$ cat config.mk
export PLATFORM = asap7
export DESIGN_NAME = time_set_ctrl
export DESIGN_NICKNAME = d
export VERILOG_FILES = /design/src/rtl/time_set_ctrl.sv
export SDC_FILE = /design/constraint.sdc
export NUM_CORES = 1
export LEC_CHECK = 0
export ABC_CLOCK_PERIOD_IN_PS = 335
export BUFFER_PORTS_ARGS = -buffer_cell BUFx4_ASAP7_75t_R
export CAP_MARGIN = 10
export CORE_MARGIN = 3
export CORE_UTILIZATION = 35
export CORNER = TC
export DETAILED_ROUTE_END_ITERATION = 6
export HOLD_SLACK_MARGIN = 2.0
export PLACE_DENSITY = 0.51
export SLEW_MARGIN = 20
export SYNTH_ARGS = -nofsm -noshare
export SYNTH_HDL_FRONTEND = slang
export SYNTH_SLANG_ARGS = --single-unit
$ cat constraint.sdc
# times in ps, capacitances in fF
create_clock -name CLK -period 335 [get_ports CLK]
set_input_delay 67 -clock CLK [delete_from_list [all_inputs] [get_ports CLK]]
set_output_delay 67 -clock CLK [all_outputs]
set_load 1 [all_outputs]
$ cat src/rtl/time_set_ctrl.sv
`default_nettype none
// ============================================================================
// Module   : time_set_ctrl
// Purpose  : Sequencing controller for the HH:MM:SS BCD clock datapath. In
//            RUN it advances time on each TICK_1HZ. BTN_MODE steps it through
//            three set states (hours, minutes, seconds). In those states the
//            time is frozen and BTN_UP/BTN_DOWN edit the selected field. If no
//            button arrives within IDLE_TICKS seconds, it returns to RUN.
// Ports    : CLK        in   1   system clock, rising edge
//            RESET      in   1   asynchronous active-low reset
//            TICK_1HZ   in   1   one-cycle pulse per second
//            BTN_MODE   in   1   one-cycle pulse, advance mode
//            BTN_UP     in   1   one-cycle pulse, increment selected field
//            BTN_DOWN   in   1   one-cycle pulse, decrement selected field
//            TIME_DATA  out  32  {8'h00, HH, MM, SS}, two BCD digits each
//            EDIT_SEL   out  2   00 RUN, 01 SET_HH, 10 SET_MM, 11 SET_SS
//            DAY_PULSE  out  1   one-cycle pulse on midnight rollover
// Revision : 1.0 - initial release
// ============================================================================
module time_set_ctrl #(
    parameter int          HOUR_MAX   = 23,
    parameter logic [7:0]  INIT_HH    = 8'h12,
    parameter logic [7:0]  INIT_MM    = 8'h00,
    parameter logic [7:0]  INIT_SS    = 8'h00,
    parameter int          IDLE_TICKS = 10
) (
    input  logic        CLK,
    input  logic        RESET,
    input  logic        TICK_1HZ,
    input  logic        BTN_MODE,
    input  logic        BTN_UP,
    input  logic        BTN_DOWN,
    output logic [31:0] TIME_DATA,
    output logic [1:0]  EDIT_SEL,
    output logic        DAY_PULSE
);

    // State encoding doubles as the EDIT_SEL output code.
    localparam logic [1:0] c_ST_RUN    = 2'b00;
    localparam logic [1:0] c_ST_SET_HH = 2'b01;
    localparam logic [1:0] c_ST_SET_MM = 2'b10;
    localparam logic [1:0] c_ST_SET_SS = 2'b11;

    // Upper limit of each field, in BCD form.
    localparam logic [7:0] c_HOUR_BCD = {4'(HOUR_MAX / 10), 4'(HOUR_MAX % 10)};
    localparam logic [7:0] c_SIX_MAX  = 8'h59;
    localparam logic [7:0] c_IDLE     = 8'(IDLE_TICKS);

    logic [1:0] state_q, state_d;
    logic [7:0] hh_q, hh_d;
    logic [7:0] mm_q, mm_d;
    logic [7:0] ss_q, ss_d;
    logic [7:0] idle_q, idle_d;
    logic       day_q, day_d;

    logic       w_any_btn;
    logic       w_edit_up;
    logic       w_edit_dn;

    // Increment a two-digit BCD value, wrapping max -> 00.
    function automatic logic [7:0] bcd_inc(input logic [7:0] v, input logic [7:0] maxv);
        logic [7:0] r;
        if (v == maxv) begin
            r = 8'h00;
        end else if (v[3:0] == 4'd9) begin
            r = {v[7:4] + 4'd1, 4'd0};
        end else begin
            r = {v[7:4], v[3:0] + 4'd1};
        end
        return r;
    endfunction

    // Decrement a two-digit BCD value, wrapping 00 -> max.
    function automatic logic [7:0] bcd_dec(input logic [7:0] v, input logic [7:0] maxv);
        logic [7:0] r;
        if (v == 8'h00) begin
            r = maxv;
        end else if (v[3:0] == 4'd0) begin
            r = {v[7:4] - 4'd1, 4'd9};
        end else begin
            r = {v[7:4], v[3:0] - 4'd1};
        end
        return r;
    endfunction

    // A mode press takes priority over an edit. Up and down pressed
    // together cancel each other out.
    assign w_any_btn = BTN_MODE | BTN_UP | BTN_DOWN;
    assign w_edit_up = BTN_UP   & ~BTN_DOWN & ~BTN_MODE;
    assign w_edit_dn = BTN_DOWN & ~BTN_UP   & ~BTN_MODE;

    always_comb begin
        state_d = state_q;
        hh_d    = hh_q;
        mm_d    = mm_q;
        ss_d    = ss_q;
        idle_d  = idle_q;
        day_d   = 1'b0;

        if (state_q == c_ST_RUN) begin
            idle_d = 8'd0;
            if (TICK_1HZ) begin
                ss_d = bcd_inc(ss_q, c_SIX_MAX);
                if (ss_q == c_SIX_MAX) begin
                    mm_d = bcd_inc(mm_q, c_SIX_MAX);
                    if (mm_q == c_SIX_MAX) begin
                        hh_d = bcd_inc(hh_q, c_HOUR_BCD);
                        if (hh_q == c_HOUR_BCD) begin
                            day_d = 1'b1;
                        end
                    end
                end
            end
            if (BTN_MODE) begin
                state_d = c_ST_SET_HH;
            end
        end else begin
            // Set states: edits wrap within the field and never carry.
            case (state_q)
                c_ST_SET_HH: begin
                    if (w_edit_up) hh_d = bcd_inc(hh_q, c_HOUR_BCD);
                    if (w_edit_dn) hh_d = bcd_dec(hh_q, c_HOUR_BCD);
                end
                c_ST_SET_MM: begin
                    if (w_edit_up) mm_d = bcd_inc(mm_q, c_SIX_MAX);
                    if (w_edit_dn) mm_d = bcd_dec(mm_q, c_SIX_MAX);
                end
                default: begin
                    if (w_edit_up) ss_d = bcd_inc(ss_q, c_SIX_MAX);
                    if (w_edit_dn) ss_d = bcd_dec(ss_q, c_SIX_MAX);
                end
            endcase

            // A button in the same cycle as the final idle tick wins, so
            // the idle-timeout branch is only reached with no button.
            if (BTN_MODE) begin
                idle_d = 8'd0;
                case (state_q)
                    c_ST_SET_HH: state_d = c_ST_SET_MM;
                    c_ST_SET_MM: state_d = c_ST_SET_SS;
                    default:     state_d = c_ST_RUN;
                endcase
            end else if (w_any_btn) begin
                idle_d = 8'd0;
            end else if (TICK_1HZ) begin
                if (idle_q + 8'd1 == c_IDLE) begin
                    state_d = c_ST_RUN;
                    idle_d  = 8'd0;
                end else begin
                    idle_d  = idle_q + 8'd1;
                end
            end
        end
    end

    always_ff @(posedge CLK or negedge RESET) begin
        if (!RESET) begin
            state_q <= c_ST_RUN;
            hh_q    <= INIT_HH;
            mm_q    <= INIT_MM;
            ss_q    <= INIT_SS;
            idle_q  <= 8'd0;
            day_q   <= 1'b0;
        end else begin
            state_q <= state_d;
            hh_q    <= hh_d;
            mm_q    <= mm_d;
            ss_q    <= ss_d;
            idle_q  <= idle_d;
            day_q   <= day_d;
        end
    end

    assign TIME_DATA = {8'h00, hh_q, mm_q, ss_q};
    assign EDIT_SEL  = state_q;
    assign DAY_PULSE = day_q;

endmodule
`default_nettype wire

==> implementation parameters, run 1 <==
Parameter                              Value

Detailed routing
  DRT M2 WL ... 392 um
  Count of nets left with antenna violations after detail routing ... 0
  Vias/cell ... 6.610
  Routed M4 length ... 89 um
  Post-route DRC ... 0
  M3 routed WL ... 448 um
  Iter 0 DRT Violations ... 152
  Post-Route WL ... 949 um
  Routed vias ... 3173
  Number of optimization iterations in the first detailed-route pass ... 3
  Routed length per instance ... 1.977 um

Placement
  Post-placement cell area ... 48.61 sq um
  Worst Setup Slack post-DPL ... 13.42 ps
  Post-detailed-placement half-perimeter wirelength ... 735.1 um
  RD Place Congestion ... 0.5167
  Port Buf Inserts ... 32

Logic synthesis
  Post-synthesis average cell area ... 0.1273 sq um
  Total of warnings raised by yosys ... 1
  Number of instances in the synthesized netlist ... 330
  Sequential-to-total area share from yosys stat ... 31.59%
  Netlist cell types ... 40
  Most frequently used flop master after synthesis ... DFFASRHQNx1
  Asr flop ratio synth ... 100.0%
  Mapped cell area ... 42.01 sq um
  Yosys reg bits ... 35

Timing
  Setup repair after global routing missed its margin ... no
  Final Hold Violating Endpoints ... 0
  Slew Limit Headroom ... 71.47%
  Count of pins over their slew limit ... 0
  Slew at the pin closest to its max-slew limit ... 91.30 ps
  Aggregate negative setup slack ... 0 ps
  Final Worst Setup Slack ... 20.15 ps
  Shortest period the worst path allows ... 314.9 ps
  Total setup violations reported at the end of the flow ... 0
  Ratio of final minimum period to clock period ... 93.99%
  Highest achievable clock rate ... 3176 MHz
  Worst Skew ... 3.570 ps

Clocking
  Post-cts sizing count ... 0
  Maximum count of clock buffers along a single path ... 2
  H-Tree Depth ... 2
  # Post-CTS Setup Buffers ... 0
  Number of clock buffers inserted by TritonCTS ... 5
  CTS sink count ... 35
  TritonCTS clock tree ... built
  Number of buffers inserted by hold repair at cts ... 0
  CTS clock-pin slew for the worst setup and hold paths ... 21 ps
  CTS root buffer ... BUFx4
  Clock insertion delay at the later pin of the skew report ... 56 ps

Layout
  Layout fillers ... 633
  Seq. cell area ... 13.27 sq um
  Design Area, Final ... 49.19 sq um
  Total number of nets in the final design ... 409
  Footprint of the multi-input gates ... 23.72 sq um
  Signed area change from the synthesized netlist to the final layout ... 17.11%
  Most used cells in the layout excluding fill and tap cells ... BUFx4, DFFASRHQNx1, TIEHIx1, AO21x1, INVx1
  Most common cell after layout, fill and taps aside ... BUFx4
  Diode insertion count for antenna repair ... 0
  Layout cell share with drive strength beyond 1 ... 34.08%

Pwr
  Peak supply drop ... 3687 uV
  Share of total power in sequential cells ... 28.7%
  Power Dens Cells ... 13680 mW/mm^2
  Portion of total power attributed to the clock network ... 10.3%
  Power spent charging and discharging nets ... 0.2730 mW
  Fraction of power spent switching nets ... 40.58%
  P_leak ... 39.22 nW
  Share of power burned in combinational logic ... 61.0%
  Internal power consumption ... 0.3998 mW

Die
  Starting Density ... 36.57%
  Placeable core region ... 114.9 sq um
  Horiz. Die Dim ... 16.96 um
  Number of standard-cell rows in the floorplan ... 39
  Die Area ... 287.5 sq um
  Top Ports ... 41
  Chip height ... 16.96 um

Flow run
  Number of violations of the max-capacitance limit ... 0

Status
  Run status ... complete, no violations

Setup path
  CP arrival ... 354 ps
  Critical path data required time ... 374 ps
  Worst setup path category ... flip-flop to flip-flop
  Critical path capture point type ... flip-flop
  Startpoint kind of the worst setup timing path ... flip-flop
  Worst Path Max Fanout ... 7

GRT
  GRT Util Overall ... 4.031%
  Global-route congestion overflow total ... 0
  Number of global-route vias before repair ... 3008
  Largest net degree at the start of global routing ... 36
  First-pass GRT wire length ... 1521 um

Worst hold path
  Worst min path class ... input pin to async pin
## per-layer routing
metal	share of wire, %	GRT usage (%)
M2	41	9.089
M3	47	7.740
M4	9.4	1.896
M5	2.0	0.8727
M6	0	0
M7	0	0
## cell type report
type / count / share of cell area, %
well taps: 78 / 4.624
multi-input cells: 223 / 48.22
clock buffers: 6 / 1.186
repair buffers: 59 / 11.56
flip-flops and latches: 35 / 26.97
inverters: 36 / 3.616
tie cells: 43 / 3.823
## synth_stat cells, types with 3 or more instances
| cell | n | area, sq um |
|---|---|---|
| AND2x2 | 16 | 1.400 |
| AND3x1 | 20 | 1.750 |
| AND4x1 | 15 | 1.531 |
| AND5x1 | 4 | 0.4666 |
| AO21x1 | 30 | 2.624 |
| AO221x1 | 4 | 0.5832 |
| AO22x1 | 4 | 0.5249 |
| AO32x1 | 4 | 0.4666 |
| AOI211x1 | 3 | 0.5249 |
| AOI21x1 | 7 | 0.8165 |
| BUFx2 | 20 | 1.458 |
| BUFx3 | 8 | 0.6998 |
| BUFx6f | 5 | 0.7290 |
| DFFASRHQNx1 | 35 | 13.27 |
| INVx1 | 29 | 1.268 |
| INVx2 | 5 | 0.2916 |
| NAND2x1 | 20 | 1.750 |
| NOR2x1 | 8 | 0.6998 |
| NOR3x1 | 3 | 0.4811 |
| OA211x2 | 5 | 0.5832 |
| OA21x2 | 19 | 1.939 |
| OAI21x1 | 11 | 1.283 |
| OR2x2 | 5 | 0.4374 |
| OR3x1 | 11 | 0.9623 |
| OR4x1 | 7 | 0.7144 |
| OR5x1 | 4 | 0.4666 |
| XNOR2x2 | 11 | 1.764 |
| XOR2x2 | 5 | 0.8019 |
## sequential cells by signal (all words and copies together), names as in the netlist
register / flops
DAY_PULSE: 1
EDIT_SEL: 2
hh_q: 8
idle_q: 8
mm_q: 8
ss_q: 8
## worst max-delay path, cell delays in order, from the launching register on
cell and delay [ps]:
DFFASRHQNx1 84, INVx8 18, AND5x2 44, AND4x2 44, OA211x2 44, AND5x1 45, OR3x2 18
## power groups by stage
stage	Combinational (mW)	Sequential (mW)	Clock [mW]
finish	0.410	0.193	0.0692
global route	0.435	0.198	0.0762
CTS	0.416	0.194	0.0721
detailed placement	0.415	0.197	0
global placement	0.415	0.197	0
floorplan	0.330	0.179	0
## stage by stage
| stage | std cells | util, % | power [mW] | hold slack, ps |
|---|---|---|---|---|
| floorplan | 371 | - | 0.5091 | 40.33 |
| global placement | 474 | 42.32 | 0.6119 | 73.03 |
| detailed placement | 474 | 42.32 | 0.6121 | 73.03 |
| CTS | 480 | 42.83 | 0.6821 | 25.79 |
| global route | 480 | 42.83 | 0.7090 | 24.45 |
| finish | 480 | 42.83 | 0.6729 | 24.98 |
## logic make-up after synthesis
kind of cell | count (synthesis) | synth area share [%]
AOI/OAI and AO/OA | 90 | 23.43
xor gates and xnor gates | 16 | 6.109
buffers and inverters | 70 | 11.73
DFF | 35 | 31.59
other | 2 | 0.2083
and+or+nand+nor | 117 | 26.94
## worst paths after layout
| path | slack [ps] | from | to | depth (start not counted) |
|---|---|---|---|---|
| setup / recovery | 20 | mm_q[0]$_DFFE_PN0P_ | hh_q[7]$_DFFE_PN0P_ | 6 |
| hold / removal | 25 | RESET | mm_q[5]$_DFFE_PN0P_ | 1 |
| hold reg to reg | 73 | idle_q[4]$_DFFE_PN0P_ | idle_q[4]$_DFFE_PN0P_ | 2 |
| setup reg to reg | 20 | mm_q[0]$_DFFE_PN0P_ | hh_q[7]$_DFFE_PN0P_ | 6 |
| max in group asynchronous | 260 | RESET | hh_q[4]$_DFFE_PN1P_ | 1 |
| min in group CLK | 45 | TICK_1HZ | DAY_PULSE$_DFF_PN0_ | 2 |
Note: power is estimated with default switching activity, not from simulation.
==> run 2: changes to the inputs <==
--- a/config.mk
+++ b/config.mk
@@ -14,6 +14,7 @@
 export DETAILED_ROUTE_END_ITERATION = 6
 export HOLD_SLACK_MARGIN = 2.0
 export PLACE_DENSITY = 0.51
+export RECOVER_POWER = 100
 export SLEW_MARGIN = 20
 export SYNTH_ARGS = -nofsm -noshare
 export SYNTH_HDL_FRONTEND = slang
==> run 2 against run 1 <==
Effect of this change:
- setup slack lost 8.5 ps
- utilization shrank 0.39 points
- global-route usage is the same
- via count shrank 0.16%
- wire length grew 0.21%
- cell count is the same
- sequential power is essentially flat
- die area is the same
- count of clock-buffer cells in the layout is the same
- combinational power shrank 2%
- power shrank 1.7%
- highest routed layer unchanged
==> implementation parameters, run 2 (synthesis results as in run 1) <==
Parameter                              Value

Detailed routing
  Count of nets left with antenna violations after detail routing ... 0 (unchanged)
  Vias/cell ... 6.600 (-0.16%)
  Routed length per instance ... 1.981 um (+0.21%)
  M3 routed WL ... 453 um (+1.1%)
  Iter 0 DRT Violations ... 122 (-20%)
  Routed vias ... 3168 (-0.16%)
  Post-Route WL ... 951 um (+0.21%)
  Number of optimization iterations in the first detailed-route pass ... 2 (-1)
  DRT M2 WL ... 393 um (+0.26%)
  Routed M4 length ... 85 um (-4.5%)
  Post-route DRC ... 0 (unchanged)

Clocking
  TritonCTS clock tree ... built
  # Post-CTS Setup Buffers ... 0 (unchanged)
  Maximum count of clock buffers along a single path ... 2 (unchanged)
  Clock insertion delay at the later pin of the skew report ... 55 ps (about the same)
  Post-cts sizing count ... 0 (unchanged)
  CTS clock-pin slew for the worst setup and hold paths ... 21 ps (about the same)
  H-Tree Depth ... 2 (unchanged)
  CTS root buffer ... BUFx4
  CTS sink count ... 35 (unchanged)
  Number of clock buffers inserted by TritonCTS ... 5 (unchanged)
  Number of buffers inserted by hold repair at cts ... 0 (unchanged)

Timing
  Highest achievable clock rate ... 3092 MHz (-2.6%)
  Slew at the pin closest to its max-slew limit ... 163.5 ps (+72.23 ps)
  Final Worst Setup Slack ... 11.61 ps (-8.538 ps)
  Count of pins over their slew limit ... 0 (unchanged)
  Worst Skew ... 3.297 ps (-0.2728 ps)
  Ratio of final minimum period to clock period ... 96.53% (+2.5 points)
  Slew Limit Headroom ... 48.89% (-23 points)
  Setup repair after global routing missed its margin ... no
  Total setup violations reported at the end of the flow ... 0 (unchanged)
  Aggregate negative setup slack ... 0 ps (unchanged)
  Final Hold Violating Endpoints ... 0 (unchanged)
  Shortest period the worst path allows ... 323.4 ps (+8.538 ps)

Pwr
  Fraction of power spent switching nets ... 40.84% (+0.26 points)
  Share of power burned in combinational logic ... 60.6% (-0.4 points)
  P_leak ... 38.38 nW (-2.2%)
  Power spent charging and discharging nets ... 0.2703 mW (-1.0%)
  Internal power consumption ... 0.3914 mW (-2.1%)
  Power Dens Cells ... 13580 mW/mm^2 (-0.74%)
  Peak supply drop ... 3602 uV (-2.3%)
  Share of total power in sequential cells ... 28.9% (+0.2 points)
  Portion of total power attributed to the clock network ... 10.5% (+0.2 points)

Setup path
  Critical path data required time ... 374 ps (about the same)
  CP Buf/Inv Count ... 1 (unchanged)
  CP arrival ... 363 ps (+9 ps)
  Maximum cell stage delay along the critical path ... 84 ps (about the same)
  Startpoint kind of the worst setup timing path ... flip-flop
  Critical path capture point type ... flip-flop
  Dominant cell type by count on the critical path ... AND5x1
  Cell family with most CP delay ... simple AND/OR/NAND/NOR gates
  Worst path slowest cell ... DFFASRHQNx1
  Worst setup path category ... flip-flop to flip-flop
  Crit-path cells ... INVx8, AND5x1, AND4x1, OA211x2, AND5x1, OR3x2
  Worst Path Max Fanout ... 7 (unchanged)

Worst hold path
  Worst min path class ... input pin to async pin

Layout
  Footprint of the multi-input gates ... 23.53 sq um (-0.80%)
  Seq. cell area ... 13.27 sq um (unchanged)
  Total number of nets in the final design ... 409 (unchanged)
  Layout cell share with drive strength beyond 1 ... 33.08% (-1.0 points)
  Signed area change from the synthesized netlist to the final layout ... 16.04%
  Utilization after layout ... 42.43% (-0.39 points)
  Most common cell after layout, fill and taps aside ... BUFx4
  Diode insertion count for antenna repair ... 0 (unchanged)
  Layout fillers ... 643 (+1.6%)
  Most used cells in the layout excluding fill and tap cells ... BUFx4, DFFASRHQNx1, TIEHIx1, INVx1, AO21x1

Placement
  Post-detailed-placement half-perimeter wirelength ... 735.1 um (unchanged)
  Worst Setup Slack post-DPL ... 13.42 ps (unchanged)
  RD Place Congestion ... 0.5167 (unchanged)
  Port Buf Inserts ... 32 (unchanged)

GRT
  Global-route congestion overflow total ... 0 (unchanged)
  GRT Util Overall ... 4.031% (unchanged)
  Number of global-route vias before repair ... 3008 (unchanged)
  First-pass GRT wire length ... 1521 um (unchanged)
  Largest net degree at the start of global routing ... 36 (unchanged)

Die
  Horiz. Die Dim ... 16.96 um (unchanged)
  Placeable core region ... 114.9 sq um (unchanged)
  Chip height ... 16.96 um (unchanged)
  Die Area ... 287.5 sq um (unchanged)
  Starting Density ... 36.57% (unchanged)
  Number of standard-cell rows in the floorplan ... 39 (unchanged)
  Top Ports ... 41 (unchanged)

Status
  Run status ... complete, no violations

Flow run
  Number of violations of the max-capacitance limit ... 0 (unchanged)
==> run 2: changes by cell type in the layout (fill, tap and decap cells not counted) <==
cell	previous run	this run
BUFx2	1	16
BUFx3	26	12
INVx1	29	31
INVx2	5	3
AND4x1	15	16
AND4x2	1	0
AND5x1	4	5
AND5x2	1	0
BUFx4	37	36
==> run 2: layer usage <==
| layer | global-route usage, % | vias to the layer above | part of all wire (%) |
|---|---|---|---|
| M1 | - | 1248 | - |
| M2 | 9.089 | 1769 | 41 |
| M3 | 7.740 | 122 | 48 |
| M4 | 1.896 | 29 | 8.9 |
| M5 | 0.8727 | 0 | 2.0 |
| M6 | 0 | 0 | 0 |
| M7 | 0 | - | 0 |
==> run 2: stage by stage <==
step                total power [mW]  hold slack, ps  cell area (sq um)  cells
finish                        0.6617           38.40              48.74    480
global route                  0.6977           41.67              48.74    480
CTS                           0.6821           25.79              49.19    480
detailed placement            0.6121           73.03              48.61    474
global placement              0.6119           73.03              48.61    474
floorplan                     0.5091           40.33              43.80    371
==> run 2: final cells by class <==
| cell class | instances | share of cell area [%] |
|---|---|---|
| inverter | 36 | 3.590 |
| sequential | 35 | 27.22 |
| timing repair buffer | 59 | 11.19 |
| tie | 43 | 3.859 |
| clock buffer | 6 | 1.197 |
| tap | 78 | 4.666 |
| multi-input combinational | 223 | 48.28 |
==> run 2: power by group through the flow <==
stage	logic, mW	registers (mW)	clock network (mW)
final	0.401	0.191	0.0692
after global routing	0.426	0.196	0.0762
after CTS	0.416	0.194	0.0721
after detailed placement	0.415	0.197	0
after global placement	0.415	0.197	0
after floorplan	0.330	0.179	0
==> run 2: worst paths after layout <==
| path | startpoint | end | slack, ps | cells past startpoint |
|---|---|---|---|---|
| setup / recovery | mm_q[0]$_DFFE_PN0P_ | hh_q[7]$_DFFE_PN0P_ | 12 | 6 |
| hold / removal | RESET | mm_q[5]$_DFFE_PN0P_ | 38 | 1 |
| setup reg to reg | mm_q[0]$_DFFE_PN0P_ | hh_q[7]$_DFFE_PN0P_ | 12 | 6 |
| hold reg to reg | idle_q[4]$_DFFE_PN0P_ | idle_q[4]$_DFFE_PN0P_ | 73 | 2 |
| max in group asynchronous | RESET | hh_q[4]$_DFFE_PN1P_ | 223 | 1 |
| min in group CLK | TICK_1HZ | DAY_PULSE$_DFF_PN0_ | 45 | 2 |
==> run 3: changes to the inputs <==
--- a/config.mk
+++ b/config.mk
@@ -8,12 +8,14 @@
 export ABC_CLOCK_PERIOD_IN_PS = 335
 export BUFFER_PORTS_ARGS = -buffer_cell BUFx4_ASAP7_75t_R
 export CAP_MARGIN = 10
+export CELL_PAD_IN_SITES_DETAIL_PLACEMENT = 1
+export CELL_PAD_IN_SITES_GLOBAL_PLACEMENT = 1
 export CORE_MARGIN = 3
 export CORE_UTILIZATION = 35
 export CORNER = TC
 export DETAILED_ROUTE_END_ITERATION = 6
 export HOLD_SLACK_MARGIN = 2.0
-export PLACE_DENSITY = 0.51
+export PLACE_DENSITY = 0.61
 export RECOVER_POWER = 100
 export SLEW_MARGIN = 20
 export SYNTH_ARGS = -nofsm -noshare
==> run 3 against run 2 <==
Effect of this change:
- count of clock-buffer cells in the layout did not move
- first-iteration DRC count decreased by 5.7%
- die area is the same
- utilization shrank 0.15 points
- clock power up 1%
- largest cell class unchanged
- highest routed layer unchanged
- setup slack better by 5.6 ps
- sequential power grew 3%
- final area shrank 0.36%
- register-to-register slack better by 6 ps
==> implementation parameters, run 3 (synthesis results as in run 1) <==
Parameter                              Value

Setup path
  CP arrival ... 357 ps (-6 ps)
  Worst Path Max Fanout ... 11 (+4)
  Startpoint kind of the worst setup timing path ... flip-flop
  Cell family with most CP delay ... simple AND/OR/NAND/NOR gates
  Maximum cell stage delay along the critical path ... 82 ps (-2 ps)
  Worst setup path category ... flip-flop to flip-flop
  Crit-path cells ... AOI211x1, AND2x2, BUFx6f, AND3x1, AO21x1, AND3x1, AO21x1
  CP Buf/Inv Count ... 1 (unchanged)
  Critical path capture point type ... flip-flop
  Worst path slowest cell ... DFFASRHQNx1
  Critical path data required time ... 374 ps (about the same)

Clocking
  Maximum count of clock buffers along a single path ... 2 (unchanged)
  CTS clock-pin slew for the worst setup and hold paths ... 22 ps (about the same)
  Post-cts sizing count ... 0 (unchanged)
  TritonCTS clock tree ... built
  CTS sink count ... 35 (unchanged)
  Number of buffers inserted by hold repair at cts ... 0 (unchanged)
  CTS root buffer ... BUFx4
  H-Tree Depth ... 2 (unchanged)
  # Post-CTS Setup Buffers ... 0 (unchanged)
  Number of clock buffers inserted by TritonCTS ... 5 (unchanged)
  Clock insertion delay at the later pin of the skew report ... 56 ps (about the same)

GRT
  Largest net degree at the start of global routing ... 36 (unchanged)
  GRT Util Overall ... 4.105% (+0.073 points)
  First-pass GRT wire length ... 1550 um (+1.9%)
  Number of global-route vias before repair ... 3034 (+0.86%)
  Global-route congestion overflow total ... 0 (unchanged)

Pwr
  Power spent charging and discharging nets ... 0.2716 mW (+0.52%)
  Fraction of power spent switching nets ... 41.27% (+0.43 points)
  Total power ... 0.6582 mW (-0.53%)
  Portion of total power attributed to the clock network ... 10.6% (about the same)
  Power Dens Cells ... 13550 mW/mm^2 (-0.17%)
  Share of total power in sequential cells ... 29.9% (+1.0 points)
  Share of power burned in combinational logic ... 59.4% (-1.2 points)
  Peak supply drop ... 3957 uV (+9.9%)
  P_leak ... 38.23 nW (-0.39%)
  Internal power consumption ... 0.3865 mW (-1.3%)

Placement
  Post-detailed-placement half-perimeter wirelength ... 759.5 um (+3.3%)
  Post-placement cell area ... 48.49 sq um (-0.24%)
  Cell count after placement ... 472 (-0.42%)
  Port Buf Inserts ... 32 (unchanged)
  RD Place Congestion ... 0.5106 (-1.2%)
  Worst Setup Slack post-DPL ... 14.51 ps (+1.089 ps)

Timing
  Count of pins over their slew limit ... 0 (unchanged)
  Smallest hold slack ... 37.64 ps (-0.7531 ps)
  Shortest period the worst path allows ... 317.8 ps (-5.629 ps)
  Highest achievable clock rate ... 3147 MHz (+1.8%)
  Ratio of final minimum period to clock period ... 94.85% (-1.7 points)
  Final Worst Setup Slack ... 17.24 ps (+5.629 ps)
  Final Hold Violating Endpoints ... 0 (unchanged)
  Total setup violations reported at the end of the flow ... 0 (unchanged)
  Slew Limit Headroom ... 49.47% (+0.58 points)
  Slew at the pin closest to its max-slew limit ... 161.7 ps (-1.856 ps)
  Worst Skew ... 3.915 ps (+0.6177 ps)
  Setup repair after global routing missed its margin ... no
  Aggregate negative setup slack ... 0 ps (unchanged)

Layout
  Most used cells in the layout excluding fill and tap cells ... BUFx4, DFFASRHQNx1, TIEHIx1, INVx1, AO21x1
  Utilization after layout ... 42.28% (-0.15 points)
  Diode insertion count for antenna repair ... 0 (unchanged)
  Design Area, Final ... 48.57 sq um (-0.36%)
  Signed area change from the synthesized netlist to the final layout ... 15.62%
  Final cell count without fillers ... 478 (-0.42%)
  Layout cell share with drive strength beyond 1 ... 32.75% (-0.33 points)
  Most common cell after layout, fill and taps aside ... BUFx4
  Total number of nets in the final design ... 407 (-0.49%)

Worst hold path
  Worst min path class ... input pin to async pin

Die
  Horiz. Die Dim ... 16.96 um (unchanged)
  Top Ports ... 41 (unchanged)
  Number of standard-cell rows in the floorplan ... 39 (unchanged)
  Placeable core region ... 114.9 sq um (unchanged)
  Starting Density ... 36.57% (unchanged)
  Chip height ... 16.96 um (unchanged)
  Die Area ... 287.5 sq um (unchanged)

Detailed routing
  Routed length per instance ... 2.046 um (+3.3%)
  Post-Route WL ... 978 um (+2.8%)
  Vias/cell ... 6.653 (+0.80%)
  Count of nets left with antenna violations after detail routing ... 0 (unchanged)
  Number of optimization iterations in the first detailed-route pass ... 4 (+2)
  Post-route DRC ... 0 (unchanged)
  Iter 0 DRT Violations ... 115 (-5.7%)
  Routed vias ... 3180 (+0.38%)

Flow run
  Number of violations of the max-capacitance limit ... 0 (unchanged)

Status
  Run status ... complete, no violations
-- run 3: final timing paths --
| check | endpoint | depth (start not counted) | slack [ps] | start |
|---|---|---|---|---|
| hold / removal | hh_q[5]$_DFFE_PN0P_ | 1 | 38 | RESET |
| min in group CLK | DAY_PULSE$_DFF_PN0_ | 2 | 47 | TICK_1HZ |
| max in group asynchronous | hh_q[1]$_DFFE_PN1P_ | 1 | 228 | RESET |
| hold reg to reg | idle_q[4]$_DFFE_PN0P_ | 2 | 72 | idle_q[4]$_DFFE_PN0P_ |
| setup reg to reg | ss_q[2]$_DFFE_PN0P_ | 7 | 17 | EDIT_SEL[1]$_DFFE_PN0P_ |
| setup / recovery | ss_q[2]$_DFFE_PN0P_ | 7 | 17 | EDIT_SEL[1]$_DFFE_PN0P_ |
-- run 3: per-layer routing --
metal | wire length [um] | global-route usage (%)
M2 | 406 | 9.139
M6 | 0 | 0
M4 | 95 | 2.115
M7 | 0 | 0
M3 | 451 | 7.730
M5 | 25 | 1.039
-- run 3: worst register-to-register path, stage by stage (launching register included) --
cell and delay (ps):
DFFASRHQNx1 82, AOI211x1 44, AND2x2 47, BUFx6f 29, AND3x1 36, AO21x1 23, AND3x1 24, AO21x1 16
-- run 3: cell type report --
cell class                      instances  area, sq um
Fill cell                             780        66.30
Multi-Input combinational cell        223        23.47
Sequential cell                        35        13.27
Timing Repair Buffer                   57        5.351
Tap cell                               78        2.274
Tie cell                               43        1.881
Inverter                               36        1.735
Clock buffer                            6       0.5832
-- run 3: power by group through the flow --
stage / clock network, mW / logic, mW / registers (mW)
after detailed placement: 0 / 0.403 / 0.202
after CTS: 0.0730 / 0.405 / 0.199
after global placement: 0 / 0.403 / 0.203
final: 0.0700 / 0.391 / 0.197
after floorplan: 0 / 0.330 / 0.179
after global routing: 0.0765 / 0.417 / 0.201
